File: config.mk
export PLATFORM = asap7
export DESIGN_NAME = popcount_stream_accum
export DESIGN_NICKNAME = d
export VERILOG_FILES = /design/src/rtl/popcount_pkg.sv /design/src/rtl/popcount_tree.sv /design/src/rtl/popcount_stream_accum.sv
export SDC_FILE = /design/constraint.sdc
export NUM_CORES = 1
export LEC_CHECK = 0
export BUFFER_PORTS_ARGS = -buffer_cell BUFx2_ASAP7_75t_R
export CAP_MARGIN = 20
export CORE_MARGIN = 1
export CORE_UTILIZATION = 60
export CORNER = TC
export CTS_CLUSTER_DIAMETER = 10
export DETAILED_ROUTE_END_ITERATION = 6
export HOLD_SLACK_MARGIN = 5.0
export PLACE_DENSITY_LB_ADDON = 0.25
export SLEW_MARGIN = 15
export SYNTH_ARGS = -nofsm -noshare
export SYNTH_HDL_FRONTEND = slang
export SYNTH_HIERARCHICAL = 1
export SYNTH_MINIMUM_KEEP_SIZE = 0
export SYNTH_SLANG_ARGS = --single-unit
File: constraint.sdc
# times in ps, capacitances in fF
create_clock -name clk -period 1210 [get_ports clk]
set_input_delay 181.5 -clock clk [delete_from_list [all_inputs] [get_ports clk]]
set_output_delay 181.5 -clock clk [all_outputs]
set_load 1 [all_outputs]
File: src/rtl/popcount_pkg.sv
// Shared types and helpers for the streaming popcount engine.
package popcount_pkg;

    localparam logic ZERO_MODE = 1'b1;

    typedef enum logic [1:0] {
        ACCUM,
        DRAIN,
        HOLD
    } state_t;

    function automatic int cnt_w(input int dataW);
        return $clog2(dataW + 1);
    endfunction

endpackage

File: src/rtl/popcount_tree.sv
// Balanced binary adder tree counting the set bits of one word, with a registered result and valid.
module popcount_tree
    import popcount_pkg::*;
#(
    parameter int DATA_W = 8,
    parameter int CW     = cnt_w(DATA_W)
) (
    input  logic              clk,
    input  logic              rst_n,
    input  logic              valid_i,
    input  logic [DATA_W-1:0] data_i,
    output logic              valid_o,
    output logic [CW-1:0]     count_o
);

    localparam int LVL = $clog2(DATA_W);
    localparam int N2  = 1 << LVL;

    logic          valid_q;
    logic [CW-1:0] count_q;

    // Leaves are padded to a power of two; every level adds pairs and grows by one bit.
    for (genvar k = 0; k <= LVL; k++) begin : g_lvl
        logic [k:0] sum [N2 >> k];
        if (k == 0) begin : g_leaf
            for (genvar i = 0; i < N2; i++) begin : g_bit
                if (i < DATA_W) begin : g_in
                    assign sum[i] = data_i[i];
                end else begin : g_pad
                    assign sum[i] = 1'b0;
                end
            end
        end else begin : g_add
            for (genvar i = 0; i < (N2 >> k); i++) begin : g_node
                assign sum[i] = {1'b0, g_lvl[k-1].sum[2*i]} + {1'b0, g_lvl[k-1].sum[2*i+1]};
            end
        end
    end

    always_ff @(posedge clk or negedge rst_n) begin
        if (!rst_n) begin
            valid_q <= 1'b0;
            count_q <= '0;
        end else begin
            valid_q <= valid_i;
            count_q <= g_lvl[LVL].sum[0][CW-1:0];
        end
    end

    assign valid_o = valid_q;
    assign count_o = count_q;

endmodule

File: src/rtl/popcount_stream_accum.sv
// Streaming popcount: per-word counts from the tree are summed over a frame and held until taken.
module popcount_stream_accum
    import popcount_pkg::*;
#(
    parameter int DATA_W = 8,
    parameter int ACC_W  = 16
) (
    input  logic              clk,
    input  logic              rst_n,
    input  logic              mode_zero_i,
    input  logic              in_valid_i,
    output logic              in_ready_o,
    input  logic [DATA_W-1:0] in_data_i,
    input  logic              in_last_i,
    output logic              out_valid_o,
    input  logic              out_ready_i,
    output logic [ACC_W-1:0]  out_count_o,
    output logic              out_sat_o
);

    localparam int               CW      = cnt_w(DATA_W);
    localparam logic [ACC_W:0]   ACC_MAX = {1'b0, {ACC_W{1'b1}}};

    state_t             state_q;
    logic               inReady_q;
    logic               outValid_q;
    logic               drainCnt_q;
    logic [ACC_W-1:0]   acc_q;
    logic [ACC_W-1:0]   acc_d;
    logic               sat_q;
    logic               sat_d;

    logic               accept;
    logic               frameDone;
    logic [DATA_W-1:0]  treeData;
    logic               treeValid;
    logic [CW-1:0]      treeCount;
    logic [ACC_W:0]     accSum;

    assign accept    = in_valid_i & inReady_q;
    assign frameDone = outValid_q & out_ready_i;
    assign treeData  = (mode_zero_i == ZERO_MODE) ? ~in_data_i : in_data_i;

    popcount_tree #(
        .DATA_W (DATA_W)
    ) u_tree (
        .clk     (clk),
        .rst_n   (rst_n),
        .valid_i (accept),
        .data_i  (treeData),
        .valid_o (treeValid),
        .count_o (treeCount)
    );

    // One extra bit of headroom lets the overflow test happen before clamping.
    assign accSum = {1'b0, acc_q} + (ACC_W+1)'(treeCount);

    always_comb begin
        acc_d = acc_q;
        sat_d = sat_q;
        if (frameDone) begin
            acc_d = '0;
            sat_d = 1'b0;
        end else if (treeValid) begin
            if (accSum > ACC_MAX) begin
                acc_d = ACC_MAX[ACC_W-1:0];
                sat_d = 1'b1;
            end else begin
                acc_d = accSum[ACC_W-1:0];
            end
        end
    end

    always_ff @(posedge clk or negedge rst_n) begin
        if (!rst_n) begin
            acc_q <= '0;
            sat_q <= 1'b0;
        end else begin
            acc_q <= acc_d;
            sat_q <= sat_d;
        end
    end

    // DRAIN covers the tree register and the accumulator update of the last word.
    always_ff @(posedge clk or negedge rst_n) begin
        if (!rst_n) begin
            state_q    <= ACCUM;
            inReady_q  <= 1'b1;
            outValid_q <= 1'b0;
            drainCnt_q <= 1'b0;
        end else begin
            case (state_q)
                ACCUM: begin
                    if (accept && in_last_i) begin
                        state_q    <= DRAIN;
                        inReady_q  <= 1'b0;
                        drainCnt_q <= 1'b0;
                    end
                end
                DRAIN: begin
                    if (drainCnt_q) begin
                        state_q    <= HOLD;
                        outValid_q <= 1'b1;
                    end else begin
                        drainCnt_q <= 1'b1;
                    end
                end
                HOLD: begin
                    if (out_ready_i) begin
                        state_q    <= ACCUM;
                        outValid_q <= 1'b0;
                        inReady_q  <= 1'b1;
                    end
                end
                default: begin
                    state_q    <= ACCUM;
                    inReady_q  <= 1'b1;
                    outValid_q <= 1'b0;
                    drainCnt_q <= 1'b0;
                end
            endcase
        end
    end

    assign in_ready_o  = inReady_q;
    assign out_valid_o = outValid_q;
    assign out_count_o = acc_q;
    assign out_sat_o   = sat_q;

endmodule

==> flow_metrics.env, run 1 <==
export IMPL_shortest_period_the_worst_path_allows_ps=558
export IMPL_die_area_um2=74.9
export IMPL_total_switching_power_w=0.0000332
export IMPL_drt_pass1_iter_count=3
export IMPL_cts_repair_timing_setup_buffer_count=0
export IMPL_crit_path_top_delay_cell="FAx1_ASAP7_75t_R"
export IMPL_timing_clock_skew_ps=5.86
export IMPL_first_global_vias=1667
export IMPL_p_leak_nw=23.7
export IMPL_std_cell_rows=24
export IMPL_clock_sinks=27
export IMPL_synth_warnings=33
export IMPL_dr_wl_m4_um=31
export IMPL_r2r_slack_ps=818
export IMPL_wire_per_inst_um=1.45
export IMPL_grt_start_max_net_pins=28
export IMPL_worstHoldEndpoint="in_ready_o$_DFFE_PN1P_"
export IMPL_detailed_route_wire_length_um=426
export IMPL_clockPowerShare_pct=17.3
export IMPL_proportion_of_layout_cells_with_a_drive_suffix_above_1_pct=37.4
export IMPL_yosysSeqAreaShare_pct=38.5
export IMPL_post_synth_inst_count=190
export IMPL_pre_cts_slack_ps=591
export IMPL_tritoncts_clock_tree="built"
export IMPL_via_total_after_detailed_routing=1759
export IMPL_rr_startpoint="out_count_o[0]$_DFFE_PN0P_"
export IMPL_m3RoutedLength_um=233
export IMPL_syn_cell_area_um2=26.6
export IMPL_layout_nets=266
export IMPL_report_power_total_w=0.0000816
export IMPL_clkTransAtPathRegs_ps=47
export IMPL_max_cap_viol_count=0
export IMPL_synth_main_ff_cell="DFFASRHQNx1_ASAP7_75t_R"
export IMPL_postSynthRegisterBits=27
export IMPL_crit_path_end_kind="register"
export IMPL_initial_core_util_pct=62.3
export IMPL_timing_max_transition_violations_final=0
export IMPL_transition_time_at_the_pin_with_the_least_slew_margin_ps=135
export IMPL_boundaryPins=33
export IMPL_worst_skew_pair_latency_ps=53
export IMPL_die_width_um=8.66
export IMPL_crit_path_start_kind="input pin"
export IMPL_whs_path_depth=1
export IMPL_worst_r2r_cell_count=9
export IMPL_sequential_cell_area_um2=10.2
export IMPL_grt_first_pass_wirelength_um=718
export IMPL_postLayoutSetupSlackWorst_ps=652
export IMPL_internal_power_w=0.0000484
export IMPL_commonest_non_fill_non_tap_cells_in_the_layout="INVx1_ASAP7_75t_R (40), BUFx2_ASAP7_75t_R (35), DFFASRHQNx1_ASAP7_75t_R (27), TIEHIx1_ASAP7_75t_R (27), XNOR2x2_ASAP7_75t_R (12)"
export IMPL_critical_path_class="input pin to register"
export IMPL_outcome="finished, final reports clean"
export IMPL_fillerInstances=229
export IMPL_ctsHoldBuffers=0
export IMPL_critical_path_top_delay_family="adder cells"
export IMPL_cell_at_the_root_of_the_clock_tree="BUFx2_ASAP7_75t_R"
export IMPL_numCtsBuffers=3
export IMPL_fp_coreArea_um2=42.7
export IMPL_finish_cell_count_without_fillers=294
export IMPL_r2r_end="out_count_o[13]$_DFFE_PN0P_"
export IMPL_placement_io_buffers=32
export IMPL_routability_congestion_estimate=0.501
export IMPL_antenna_cells=0
export IMPL_timing_setup_tns_ps=0
export IMPL_power_combinational_fraction_pct=47.5
export IMPL_final_common_cell="INVx1_ASAP7_75t_R"
export IMPL_wirelength_m2_um=148
export IMPL_drt_antenna_violating_nets=0
export IMPL_achievable_frequency_ghz=1.79
export IMPL_via_per_inst=5.98
export IMPL_unrepaired_setup_endpoints_after_global_routing="no"
export IMPL_synth_cell_type_count=35
export IMPL_drt_iter0_markers=29
export IMPL_globalRoute_totalOverflow=0
export IMPL_htree_num_levels=1
export IMPL_max_vdd_ir_drop_mv=0.798
export IMPL_stdcell_area_um2=31.3
export IMPL_crit_path_cell_trace="BUFx2, XOR2x2, INVx1, FAx1, INVx1, FAx1, INVx1, FAx1, FAx1, INVx1, AND4x2"
export IMPL_report_final_hold_viol_count=0
export IMPL_crit_fanout=8
export IMPL_post_route_drc_count=0
export IMPL_setup_viol_count_final=0
export IMPL_worst_path_buf_inv=5
export IMPL_placed_cells=290
export IMPL_die_height_um=8.66
export IMPL_layout_worst_path_cycle_share_pct=46.1
export IMPL_worst_ep_required_time_ps=1242
export IMPL_placement_cell_area_um2=30.9
export IMPL_power_density_mw_per_mm2=2610
export IMPL_synth_async_reset_ratio_pct=100
export IMPL_power_frac_seq_pct=35.2
export IMPL_worst_endpoint_arrival_ps=589
export IMPL_grt_usage_pct=7.36
export IMPL_clk_path_buf_depth=2
export IMPL_layout_area_overhead_pct=17.8
export IMPL_slowest_delay_ps=72
export IMPL_hp_start="in_ready_o$_DFFE_PN1P_"
export IMPL_hold_path_class="register to register"
export IMPL_multi_input_comb_area_um2=13.9
export IMPL_dpl_hpwl_um=336
export IMPL_p_sw_share_pct=40.7
export IMPL_max_slew_margin_pct=57.8
export IMPL_syn_mean_instance_area_um2=0.140
export IMPL_post_cts_gate_resize_count=0
[state kept, by name, summed over array words and instances (netlist names)]
name / flops
drainCnt_q: 1
in_ready_o: 1
u_tree/valid_o: 1
u_tree/count_o: 4
out_sat_o: 1
out_count_o: 16
out_valid_o: 1
state_q: 2
[worst register-to-register path: stages, from the launching register on]
cell and delay (ps):
DFFASRHQNx1_ASAP7_75t_R 72, INVx1_ASAP7_75t_R 25, NAND2x1_ASAP7_75t_R 16, FAx1_ASAP7_75t_R 43, NOR2x1_ASAP7_75t_R 20, AO221x1_ASAP7_75t_R 36, AO21x2_ASAP7_75t_R 37, OR4x2_ASAP7_75t_R 57
NOR2x2_ASAP7_75t_R 35, AO31x2_ASAP7_75t_R 38
[layer usage]
metal / up-vias / GRT usage, % / part of all wire, %
M7: - / 0 / 0
M6: 0 / 0 / 0
M5: 0 / 2.79 / 2.8
M4: 21 / 2.07 / 7.3
M3: 84 / 16.4 / 55
M2: 963 / 14.4 / 35
M1: 691 / - / -
[layout make-up]
class                   count  share of cell area, %
multi-input cells         114                   44.3
inverters                  42                   5.96
clock buffers               4                   1.35
tie cells                  27                   3.77
flip-flops and latches     27                   32.7
repair buffers             32                   7.45
well taps                  48                   4.47
[power groups by stage]
| stage | Combinational (W) | Sequential (W) | Clock (W) |
|---|---|---|---|
| 6_report | 0.0000388 | 0.0000287 | 0.0000141 |
| 5_1_grt | 0.0000406 | 0.0000291 | 0.0000148 |
| 4_1_cts | 0.0000388 | 0.0000288 | 0.0000142 |
| 3_5_place_dp | 0.0000387 | 0.0000295 | 0 |
| 3_3_place_gp | 0.0000381 | 0.0000294 | 0 |
| 2_1_floorplan | 0.0000335 | 0.0000288 | 0 |
[metrics by stage]
step / hold WS (ps) / utilization, %
detailed placement: 60.7 / 72.4
global route: 61.9 / 73.4
CTS: 59.2 / 73.4
finish: 59.2 / 73.4
floorplan: 57.8 / -
global placement: 61.1 / 72.4
[cell families after synthesis]
family	Yosys count	share of synthesized area (%)
AOI/OAI and AO/OA	39	17.4
xor gates and xnor gates	22	13.3
adders and majority gates	6	4.33
buffers and inverters	47	8.94
DFF	27	38.5
other	2	0.329
and+or+nand+nor	47	17.3
[worst max path at each step]
stage / startpoint / endpoint / slack [ps] / depth (start not counted)
3_3_place_gp: mode_zero_i / u_tree/count_o[3]$_DFF_PN0_ / 609 / 11
2_1_floorplan: mode_zero_i / u_tree/count_o[3]$_DFF_PN0_ / 619 / 11
6_report: mode_zero_i / u_tree/count_o[3]$_DFF_PN0_ / 652 / 11
5_1_grt: mode_zero_i / u_tree/count_o[3]$_DFF_PN0_ / 637 / 11
4_1_cts: mode_zero_i / u_tree/count_o[3]$_DFF_PN0_ / 651 / 11
3_5_place_dp: mode_zero_i / u_tree/count_o[3]$_DFF_PN0_ / 591 / 11
[cell usage after synthesis (2+ instances only)]
cell	n	share of area, %
INVx1_ASAP7_75t_R	40	6.6
OR2x2_ASAP7_75t_R	2	0.66
BUFx2_ASAP7_75t_R	3	0.82
NOR2x1_ASAP7_75t_R	2	0.66
NOR2x2_ASAP7_75t_R	2	1.1
AO21x1_ASAP7_75t_R	11	3.6
BUFx6f_ASAP7_75t_R	2	1.1
DFFASRHQNx1_ASAP7_75t_R	27	38
OAI21x1_ASAP7_75t_R	5	2.2
AO221x1_ASAP7_75t_R	2	1.1
TIEHIx1_ASAP7_75t_R	2	0.33
AOI22x1_ASAP7_75t_R	3	1.6
XOR2x2_ASAP7_75t_R	10	6.0
FAx1_ASAP7_75t_R	5	3.8
AND2x2_ASAP7_75t_R	7	2.3
NAND2x1_ASAP7_75t_R	9	3.0
AO21x2_ASAP7_75t_R	10	3.8
AO31x2_ASAP7_75t_R	2	1.8
OR4x2_ASAP7_75t_R	2	0.88
AOI21x1_ASAP7_75t_R	2	0.88
OR3x1_ASAP7_75t_R	8	2.6
XNOR2x2_ASAP7_75t_R	12	7.2
INVx2_ASAP7_75t_R	2	0.44
AND3x1_ASAP7_75t_R	2	0.66
OR4x1_ASAP7_75t_R	5	1.9
OR5x1_ASAP7_75t_R	4	1.8
Power figures use the tool's default switching activity.
==> run 2, diff against run 1 <==
--- a/config.mk
+++ b/config.mk
@@ -8,7 +8,7 @@
 export BUFFER_PORTS_ARGS = -buffer_cell BUFx2_ASAP7_75t_R
 export CAP_MARGIN = 20
 export CORE_MARGIN = 1
-export CORE_UTILIZATION = 60
+export CORE_UTILIZATION = 57
 export CORNER = TC
 export CTS_CLUSTER_DIAMETER = 10
 export DETAILED_ROUTE_END_ITERATION = 6
==> constraint.sdc (replaced) <==
# times in ps, capacitances in fF
create_clock -name clk -period 580 [get_ports clk]
set_input_delay 87 -clock clk [delete_from_list [all_inputs] [get_ports clk]]
set_output_delay 87 -clock clk [all_outputs]
set_load 1 [all_outputs]
==> run 2 against run 1 <==
Net effect: register-to-register slack worse by 620 ps; combinational power grew 110%; non-clock buffer count unchanged; worst setup slack worse by 530 ps; sequential cell count did not move; highest routed layer unchanged; sequential share of layout area is 0.061 points lower; clock power up 110%; worst hold slack got worse by 16 ps; clock skew grew 0.71 ps; largest power group unchanged; sequential power grew 110%; wire length grew 1.2%; critical endpoint unchanged; die area increased by 4.0%.
==> flow_metrics.env, run 2 (same netlist as run 1, synthesis figures left out) <==
export IMPL_multi_input_comb_area_um2=13.9
export IMPL_worst_path_buf_inv=5
export IMPL_max_slew_margin_pct=59.0
export IMPL_placed_cells=292
export IMPL_max_cap_viol_count=0
export IMPL_timing_max_transition_violations_final=0
export IMPL_critical_path_class="input pin to register"
export IMPL_critical_path_top_delay_family="adder cells"
export IMPL_fillerInstances=260
export IMPL_total_switching_power_w=0.0000684
export IMPL_crit_path_start_kind="input pin"
export IMPL_cts_repair_timing_setup_buffer_count=0
export IMPL_worst_r2r_cell_count=9
export IMPL_report_final_hold_viol_count=0
export IMPL_htree_num_levels=1
export IMPL_layout_worst_path_cycle_share_pct=79.6
export IMPL_p_leak_nw=23.7
export IMPL_antenna_cells=0
export IMPL_p_sw_share_pct=40.4
export IMPL_via_total_after_detailed_routing=1804
export IMPL_largest_register_ffs=16
export IMPL_tritoncts_clock_tree="built"
export IMPL_worst_ep_required_time_ps=612
export IMPL_crit_path_cell_trace="BUFx2, XOR2x2, INVx1, FAx1, INVx1, FAx1, INVx1, FAx1, FAx1, INVx1, AND4x2"
export IMPL_detailed_route_wire_length_um=431
export IMPL_internal_power_w=0.000101
export IMPL_transition_time_at_the_pin_with_the_least_slew_margin_ps=131
export IMPL_achievable_frequency_ghz=2.17
export IMPL_die_height_um=8.83
export IMPL_post_route_drc_count=0
export IMPL_critical_path_cell_count=11
export IMPL_drt_antenna_violating_nets=0
export IMPL_boundaryPins=33
export IMPL_unrepaired_setup_endpoints_after_global_routing="no"
export IMPL_first_global_vias=1715
export IMPL_setup_viol_count_final=0
export IMPL_final_common_cell="INVx1_ASAP7_75t_R"
export IMPL_whs_ps=43.4
export IMPL_fp_coreArea_um2=45.9
export IMPL_power_density_mw_per_mm2=5390
export IMPL_slowest_delay_ps=71
export IMPL_sequential_cell_area_um2=10.2
export IMPL_grt_start_max_net_pins=28
export IMPL_std_cell_rows=25
export IMPL_clock_sinks=27
export IMPL_numCtsBuffers=3
export IMPL_outcome="finished, final reports clean"
export IMPL_worst_skew_pair_latency_ps=53
export IMPL_power_frac_seq_pct=35.4
export IMPL_layout_area_overhead_pct=18.0
export IMPL_routability_congestion_estimate=0.503
export IMPL_wire_per_inst_um=1.46
export IMPL_post_cts_gate_resize_count=0
export IMPL_crit_path_top_delay_cell="FAx1_ASAP7_75t_R"
export IMPL_max_vdd_ir_drop_mv=1.39
export IMPL_timing_setup_tns_ps=0
export IMPL_die_width_um=8.83
export IMPL_ctsHoldBuffers=0
export IMPL_commonest_non_fill_non_tap_cells_in_the_layout="INVx1_ASAP7_75t_R (40), BUFx2_ASAP7_75t_R (35), DFFASRHQNx1_ASAP7_75t_R (27), TIEHIx1_ASAP7_75t_R (27), XNOR2x2_ASAP7_75t_R (12)"
export IMPL_globalRoute_totalOverflow=0
export IMPL_finish_cell_count_without_fillers=296
export IMPL_die_area_um2=78.0
export IMPL_crit_path_end_kind="register"
export IMPL_clkTransAtPathRegs_ps=49
export IMPL_proportion_of_layout_cells_with_a_drive_suffix_above_1_pct=37.4
export IMPL_placement_io_buffers=32
export IMPL_power_combinational_fraction_pct=47.1
export IMPL_layout_nets=266
export IMPL_hold_path_class="input pin to async pin"
export IMPL_drt_pass1_iter_count=3
export IMPL_grt_first_pass_wirelength_um=729
export IMPL_cell_at_the_root_of_the_clock_tree="BUFx2_ASAP7_75t_R"
export IMPL_drt_iter0_markers=29
export IMPL_dpl_hpwl_um=334
export IMPL_crit_fanout=8
export IMPL_initial_core_util_pct=57.9
export IMPL_worst_endpoint_arrival_ps=493
export IMPL_clockPowerShare_pct=17.5
export IMPL_via_per_inst=6.09
export IMPL_grt_usage_pct=7.16
export IMPL_timing_clock_skew_ps=6.57
export IMPL_shortest_period_the_worst_path_allows_ps=462
export IMPL_clk_path_buf_depth=2
[run 2: metal layers]
layer	routed length [um]	part of all wire (%)	GRT usage (%)
M2	156	36	14.7
M3	224	52	15.6
M4	37	8.6	2.45
M5	11	2.6	1.84
M6	0	0	0
M7	0	0	0
[run 2: worst paths after layout]
path | start | end | slack [ps]
max | mode_zero_i | u_tree/count_o[3]$_DFF_PN0_ | 118
min | rst_n | out_count_o[6]$_DFFE_PN0P_ | 43
max reg2reg | out_count_o[0]$_DFFE_PN0P_ | out_count_o[13]$_DFFE_PN0P_ | 193
min reg2reg | in_ready_o$_DFFE_PN1P_ | in_ready_o$_DFFE_PN1P_ | 60
max in group asynchronous | rst_n | in_ready_o$_DFFE_PN1P_ | 475
min in group clk | in_valid_i | u_tree/valid_o$_DFF_PN0_ | 47
[run 2: final cells by class]
cell class / instances / share of cell area [%]
clock buffer: 4 / 1.35
inverter: 42 / 5.95
multi-input combinational: 114 / 44.3
sequential: 27 / 32.6
tap: 50 / 4.64
tie: 27 / 3.76
timing repair buffer: 32 / 7.43
[run 2: metrics by stage]
stage          util [%]  power [W]  setup slack, ps  cell area (um2)
6_report           68.3   0.000169              118             31.4
5_1_grt            68.3   0.000176              105             31.4
4_1_cts            68.3   0.000170              121             31.4
3_5_place_dp       67.4   0.000142             62.4             31.0
3_3_place_gp       67.4   0.000140             73.6             31.0
2_1_floorplan         -   0.000130             83.5             27.7
[run 2: power groups by stage]
| stage | sequential, W | clock, W | combinational (W) |
|---|---|---|---|
| 3_5_place_dp | 0.0000616 | 0 | 0.0000800 |
| 2_1_floorplan | 0.0000600 | 0 | 0.0000699 |
| 5_1_grt | 0.0000606 | 0.0000310 | 0.0000840 |
| 3_3_place_gp | 0.0000616 | 0 | 0.0000789 |
| 6_report | 0.0000600 | 0.0000296 | 0.0000797 |
| 4_1_cts | 0.0000601 | 0.0000296 | 0.0000801 |
==> run 3, diff against run 2 <==
==> constraint.sdc (replaced) <==
# times in ps, capacitances in fF
create_clock -name clk -period 470 [get_ports clk]
set_input_delay 70.5 -clock clk [delete_from_list [all_inputs] [get_ports clk]]
set_output_delay 70.5 -clock clk [all_outputs]
set_load 1 [all_outputs]
==> run 3 against run 2 <==
Net effect: total power grew 24%; combinational power grew 32%; sequential power grew 23%; critical path depth is the same; first-iteration DRC count shrank 34%; clock power grew 4%; clock-buffer cell count shrank 1; wire length shrank 0.93%; critical path type unchanged; highest routed layer unchanged.
==> flow_metrics.env, run 3 (same netlist as run 1, synthesis figures left out) <==
export IMPL_placed_cells=295
export IMPL_via_per_inst=5.98
export IMPL_grt_start_max_net_pins=28
export IMPL_crit_path_cell_trace="BUFx2, XOR2x2, INVx2, FAx1, INVx1, FAx1, INVx1, FAx1, FAx1, INVx1, AND4x2"
export IMPL_grt_first_pass_wirelength_um=718
export IMPL_post_route_drc_count=0
export IMPL_report_final_hold_viol_count=0
export IMPL_total_switching_power_w=0.0000879
export IMPL_via_total_after_detailed_routing=1788
export IMPL_timing_setup_tns_ps=0
export IMPL_dr_wl_m4_um=46
export IMPL_clk_path_buf_depth=2
export IMPL_routability_congestion_estimate=0.501
export IMPL_crit_path_end_kind="register"
export IMPL_wirelength_m2_um=139
export IMPL_worst_skew_pair_latency_ps=54
export IMPL_cts_repair_timing_setup_buffer_count=0
export IMPL_timing_endpoint_of_the_critical_path="u_tree/count_o[3]$_DFF_PN0_"
export IMPL_ctsHoldBuffers=0
export IMPL_commonest_non_fill_non_tap_cells_in_the_layout="INVx1_ASAP7_75t_R (38), BUFx2_ASAP7_75t_R (35), DFFASRHQNx1_ASAP7_75t_R (27), TIEHIx1_ASAP7_75t_R (27), XNOR2x2_ASAP7_75t_R (12)"
export IMPL_post_cts_gate_resize_count=0
export IMPL_unrepaired_setup_endpoints_after_global_routing="no"
export IMPL_power_frac_seq_pct=35.2
export IMPL_critical_path_cell_count=11
export IMPL_dpl_hpwl_um=336
export IMPL_worst_path_most_repeated_cell="FAx1_ASAP7_75t_R"
export IMPL_transition_time_at_the_pin_with_the_least_slew_margin_ps=131
export IMPL_critical_path_class="input pin to register"
export IMPL_max_cap_viol_count=0
export IMPL_r2r_slack_ps=78
export IMPL_std_cell_rows=25
export IMPL_die_area_um2=78.0
export IMPL_postLayoutSetupSlackWorst_ps=44.0
export IMPL_clkTransAtPathRegs_ps=52
export IMPL_htree_num_levels=1
export IMPL_end_of_flow_core_utilization_pct=68.8
export IMPL_wire_per_inst_um=1.43
export IMPL_grt_usage_pct=7.07
export IMPL_critical_path_top_delay_family="adder cells"
export IMPL_drt_antenna_violating_nets=0
export IMPL_setup_worst_path_start="mode_zero_i"
export IMPL_initial_core_util_pct=57.9
export IMPL_crit_fanout=4
export IMPL_max_slew_margin_pct=59.2
export IMPL_power_combinational_fraction_pct=50.1
export IMPL_clock_sinks=27
export IMPL_crit_path_top_delay_cell="FAx1_ASAP7_75t_R"
export IMPL_worst_endpoint_arrival_ps=458
export IMPL_layout_worst_path_cycle_share_pct=90.6
export IMPL_layout_area_overhead_pct=18.8
export IMPL_worst_ep_required_time_ps=503
export IMPL_max_vdd_ir_drop_mv=1.54
export IMPL_pre_cts_slack_ps=-17.2
export IMPL_placement_io_buffers=32
export IMPL_p_sw_share_pct=41.9
export IMPL_drt_iter0_markers=19
export IMPL_largest_register_ffs=16
export IMPL_m3RoutedLength_um=230
export IMPL_internal_power_w=0.000122
export IMPL_outcome="finished, final reports clean"
export IMPL_cell_at_the_root_of_the_clock_tree="BUFx2_ASAP7_75t_R"
export IMPL_timing_clock_skew_ps=7.16
export IMPL_die_width_um=8.83
export IMPL_p_leak_nw=23.9
export IMPL_r2r_end="out_count_o[13]$_DFFE_PN0P_"
export IMPL_drt_pass1_iter_count=2
export IMPL_clockPowerShare_pct=14.7
export IMPL_crit_path_start_kind="input pin"
export IMPL_first_global_vias=1724
export IMPL_timing_max_transition_violations_final=0
export IMPL_fillerInstances=269
export IMPL_rr_startpoint="out_count_o[0]$_DFFE_PN0P_"
export IMPL_hold_path_class="input pin to async pin"
export IMPL_worst_r2r_cell_count=9
export IMPL_tritoncts_clock_tree="built"
export IMPL_numCtsBuffers=3
export IMPL_setup_viol_count_final=0
export IMPL_power_density_mw_per_mm2=6640
export IMPL_achievable_frequency_ghz=2.35
export IMPL_antenna_cells=0
export IMPL_slowest_delay_ps=67
export IMPL_worst_path_buf_inv=5
export IMPL_shortest_period_the_worst_path_allows_ps=426
export IMPL_boundaryPins=33
export IMPL_layout_nets=269
export IMPL_finish_cell_count_without_fillers=299
export IMPL_detailed_route_wire_length_um=427
export IMPL_proportion_of_layout_cells_with_a_drive_suffix_above_1_pct=39.0
export IMPL_fp_coreArea_um2=45.9
export IMPL_final_common_cell="INVx1_ASAP7_75t_R"
export IMPL_globalRoute_totalOverflow=0
export IMPL_die_height_um=8.83
-- run 3: cell types whose count changed in the layout (fill, tap and decap cells not counted), sizes merged --
cell | before | now
INV | 42 | 43
BUF | 36 | 38
-- run 3: power groups by stage --
stage           clock, W  sequential [W]  combinational, W
2_1_floorplan          0       0.0000741         0.0000868
4_1_cts        0.0000313       0.0000740          0.000106
3_5_place_dp           0       0.0000760          0.000106
6_report       0.0000309       0.0000739          0.000105
3_3_place_gp           0       0.0000759          0.000104
5_1_grt        0.0000335       0.0000750          0.000110
-- run 3: through the flow --
stage	hold slack [ps]	cell area (um2)	power, W
after global placement	61.0	31.3	0.000180
after global routing	22.9	31.6	0.000219
final	24.7	31.6	0.000210
after CTS	26.4	31.6	0.000211
after detailed placement	60.6	31.3	0.000182
after floorplan	43.8	27.8	0.000161
-- run 3: area by class of cell --
| class | instances | area (um2) | share of cell area [%] |
|---|---|---|---|
| clock buffer | 3 | 0.219 | 0.692 |
| timing repair buffer | 35 | 2.60 | 8.21 |
| tie | 27 | 1.18 | 3.74 |
| sequential | 27 | 10.2 | 32.4 |
| clock inverter | 1 | 0.117 | 0.369 |
| tap | 50 | 1.46 | 4.61 |
| multi-input combinational | 114 | 13.9 | 44.0 |
| inverter | 42 | 1.90 | 6.00 |
-- run 3: worst min path at each step --
stage,from,to,slack (ps)
finish,rst_n,out_count_o[6]$_DFFE_PN0P_,25
global route,in_valid_i,u_tree/valid_o$_DFF_PN0_,23
CTS,in_valid_i,u_tree/valid_o$_DFF_PN0_,26
detailed placement,in_ready_o$_DFFE_PN1P_,in_ready_o$_DFFE_PN1P_,61
global placement,in_ready_o$_DFFE_PN1P_,in_ready_o$_DFFE_PN1P_,61
floorplan,rst_n,in_ready_o$_DFFE_PN1P_,44
-- run 3: metal layers --
layer / track usage [%] / vias up / share of wire [%]
M6: 0 / 0 / 0
M4: 2.72 / 18 / 11
M7: 0 / - / 0
M5: 1.84 / 0 / 2.6
M1: - / 697 / -
M2: 14.3 / 970 / 33
M3: 15.3 / 103 / 54
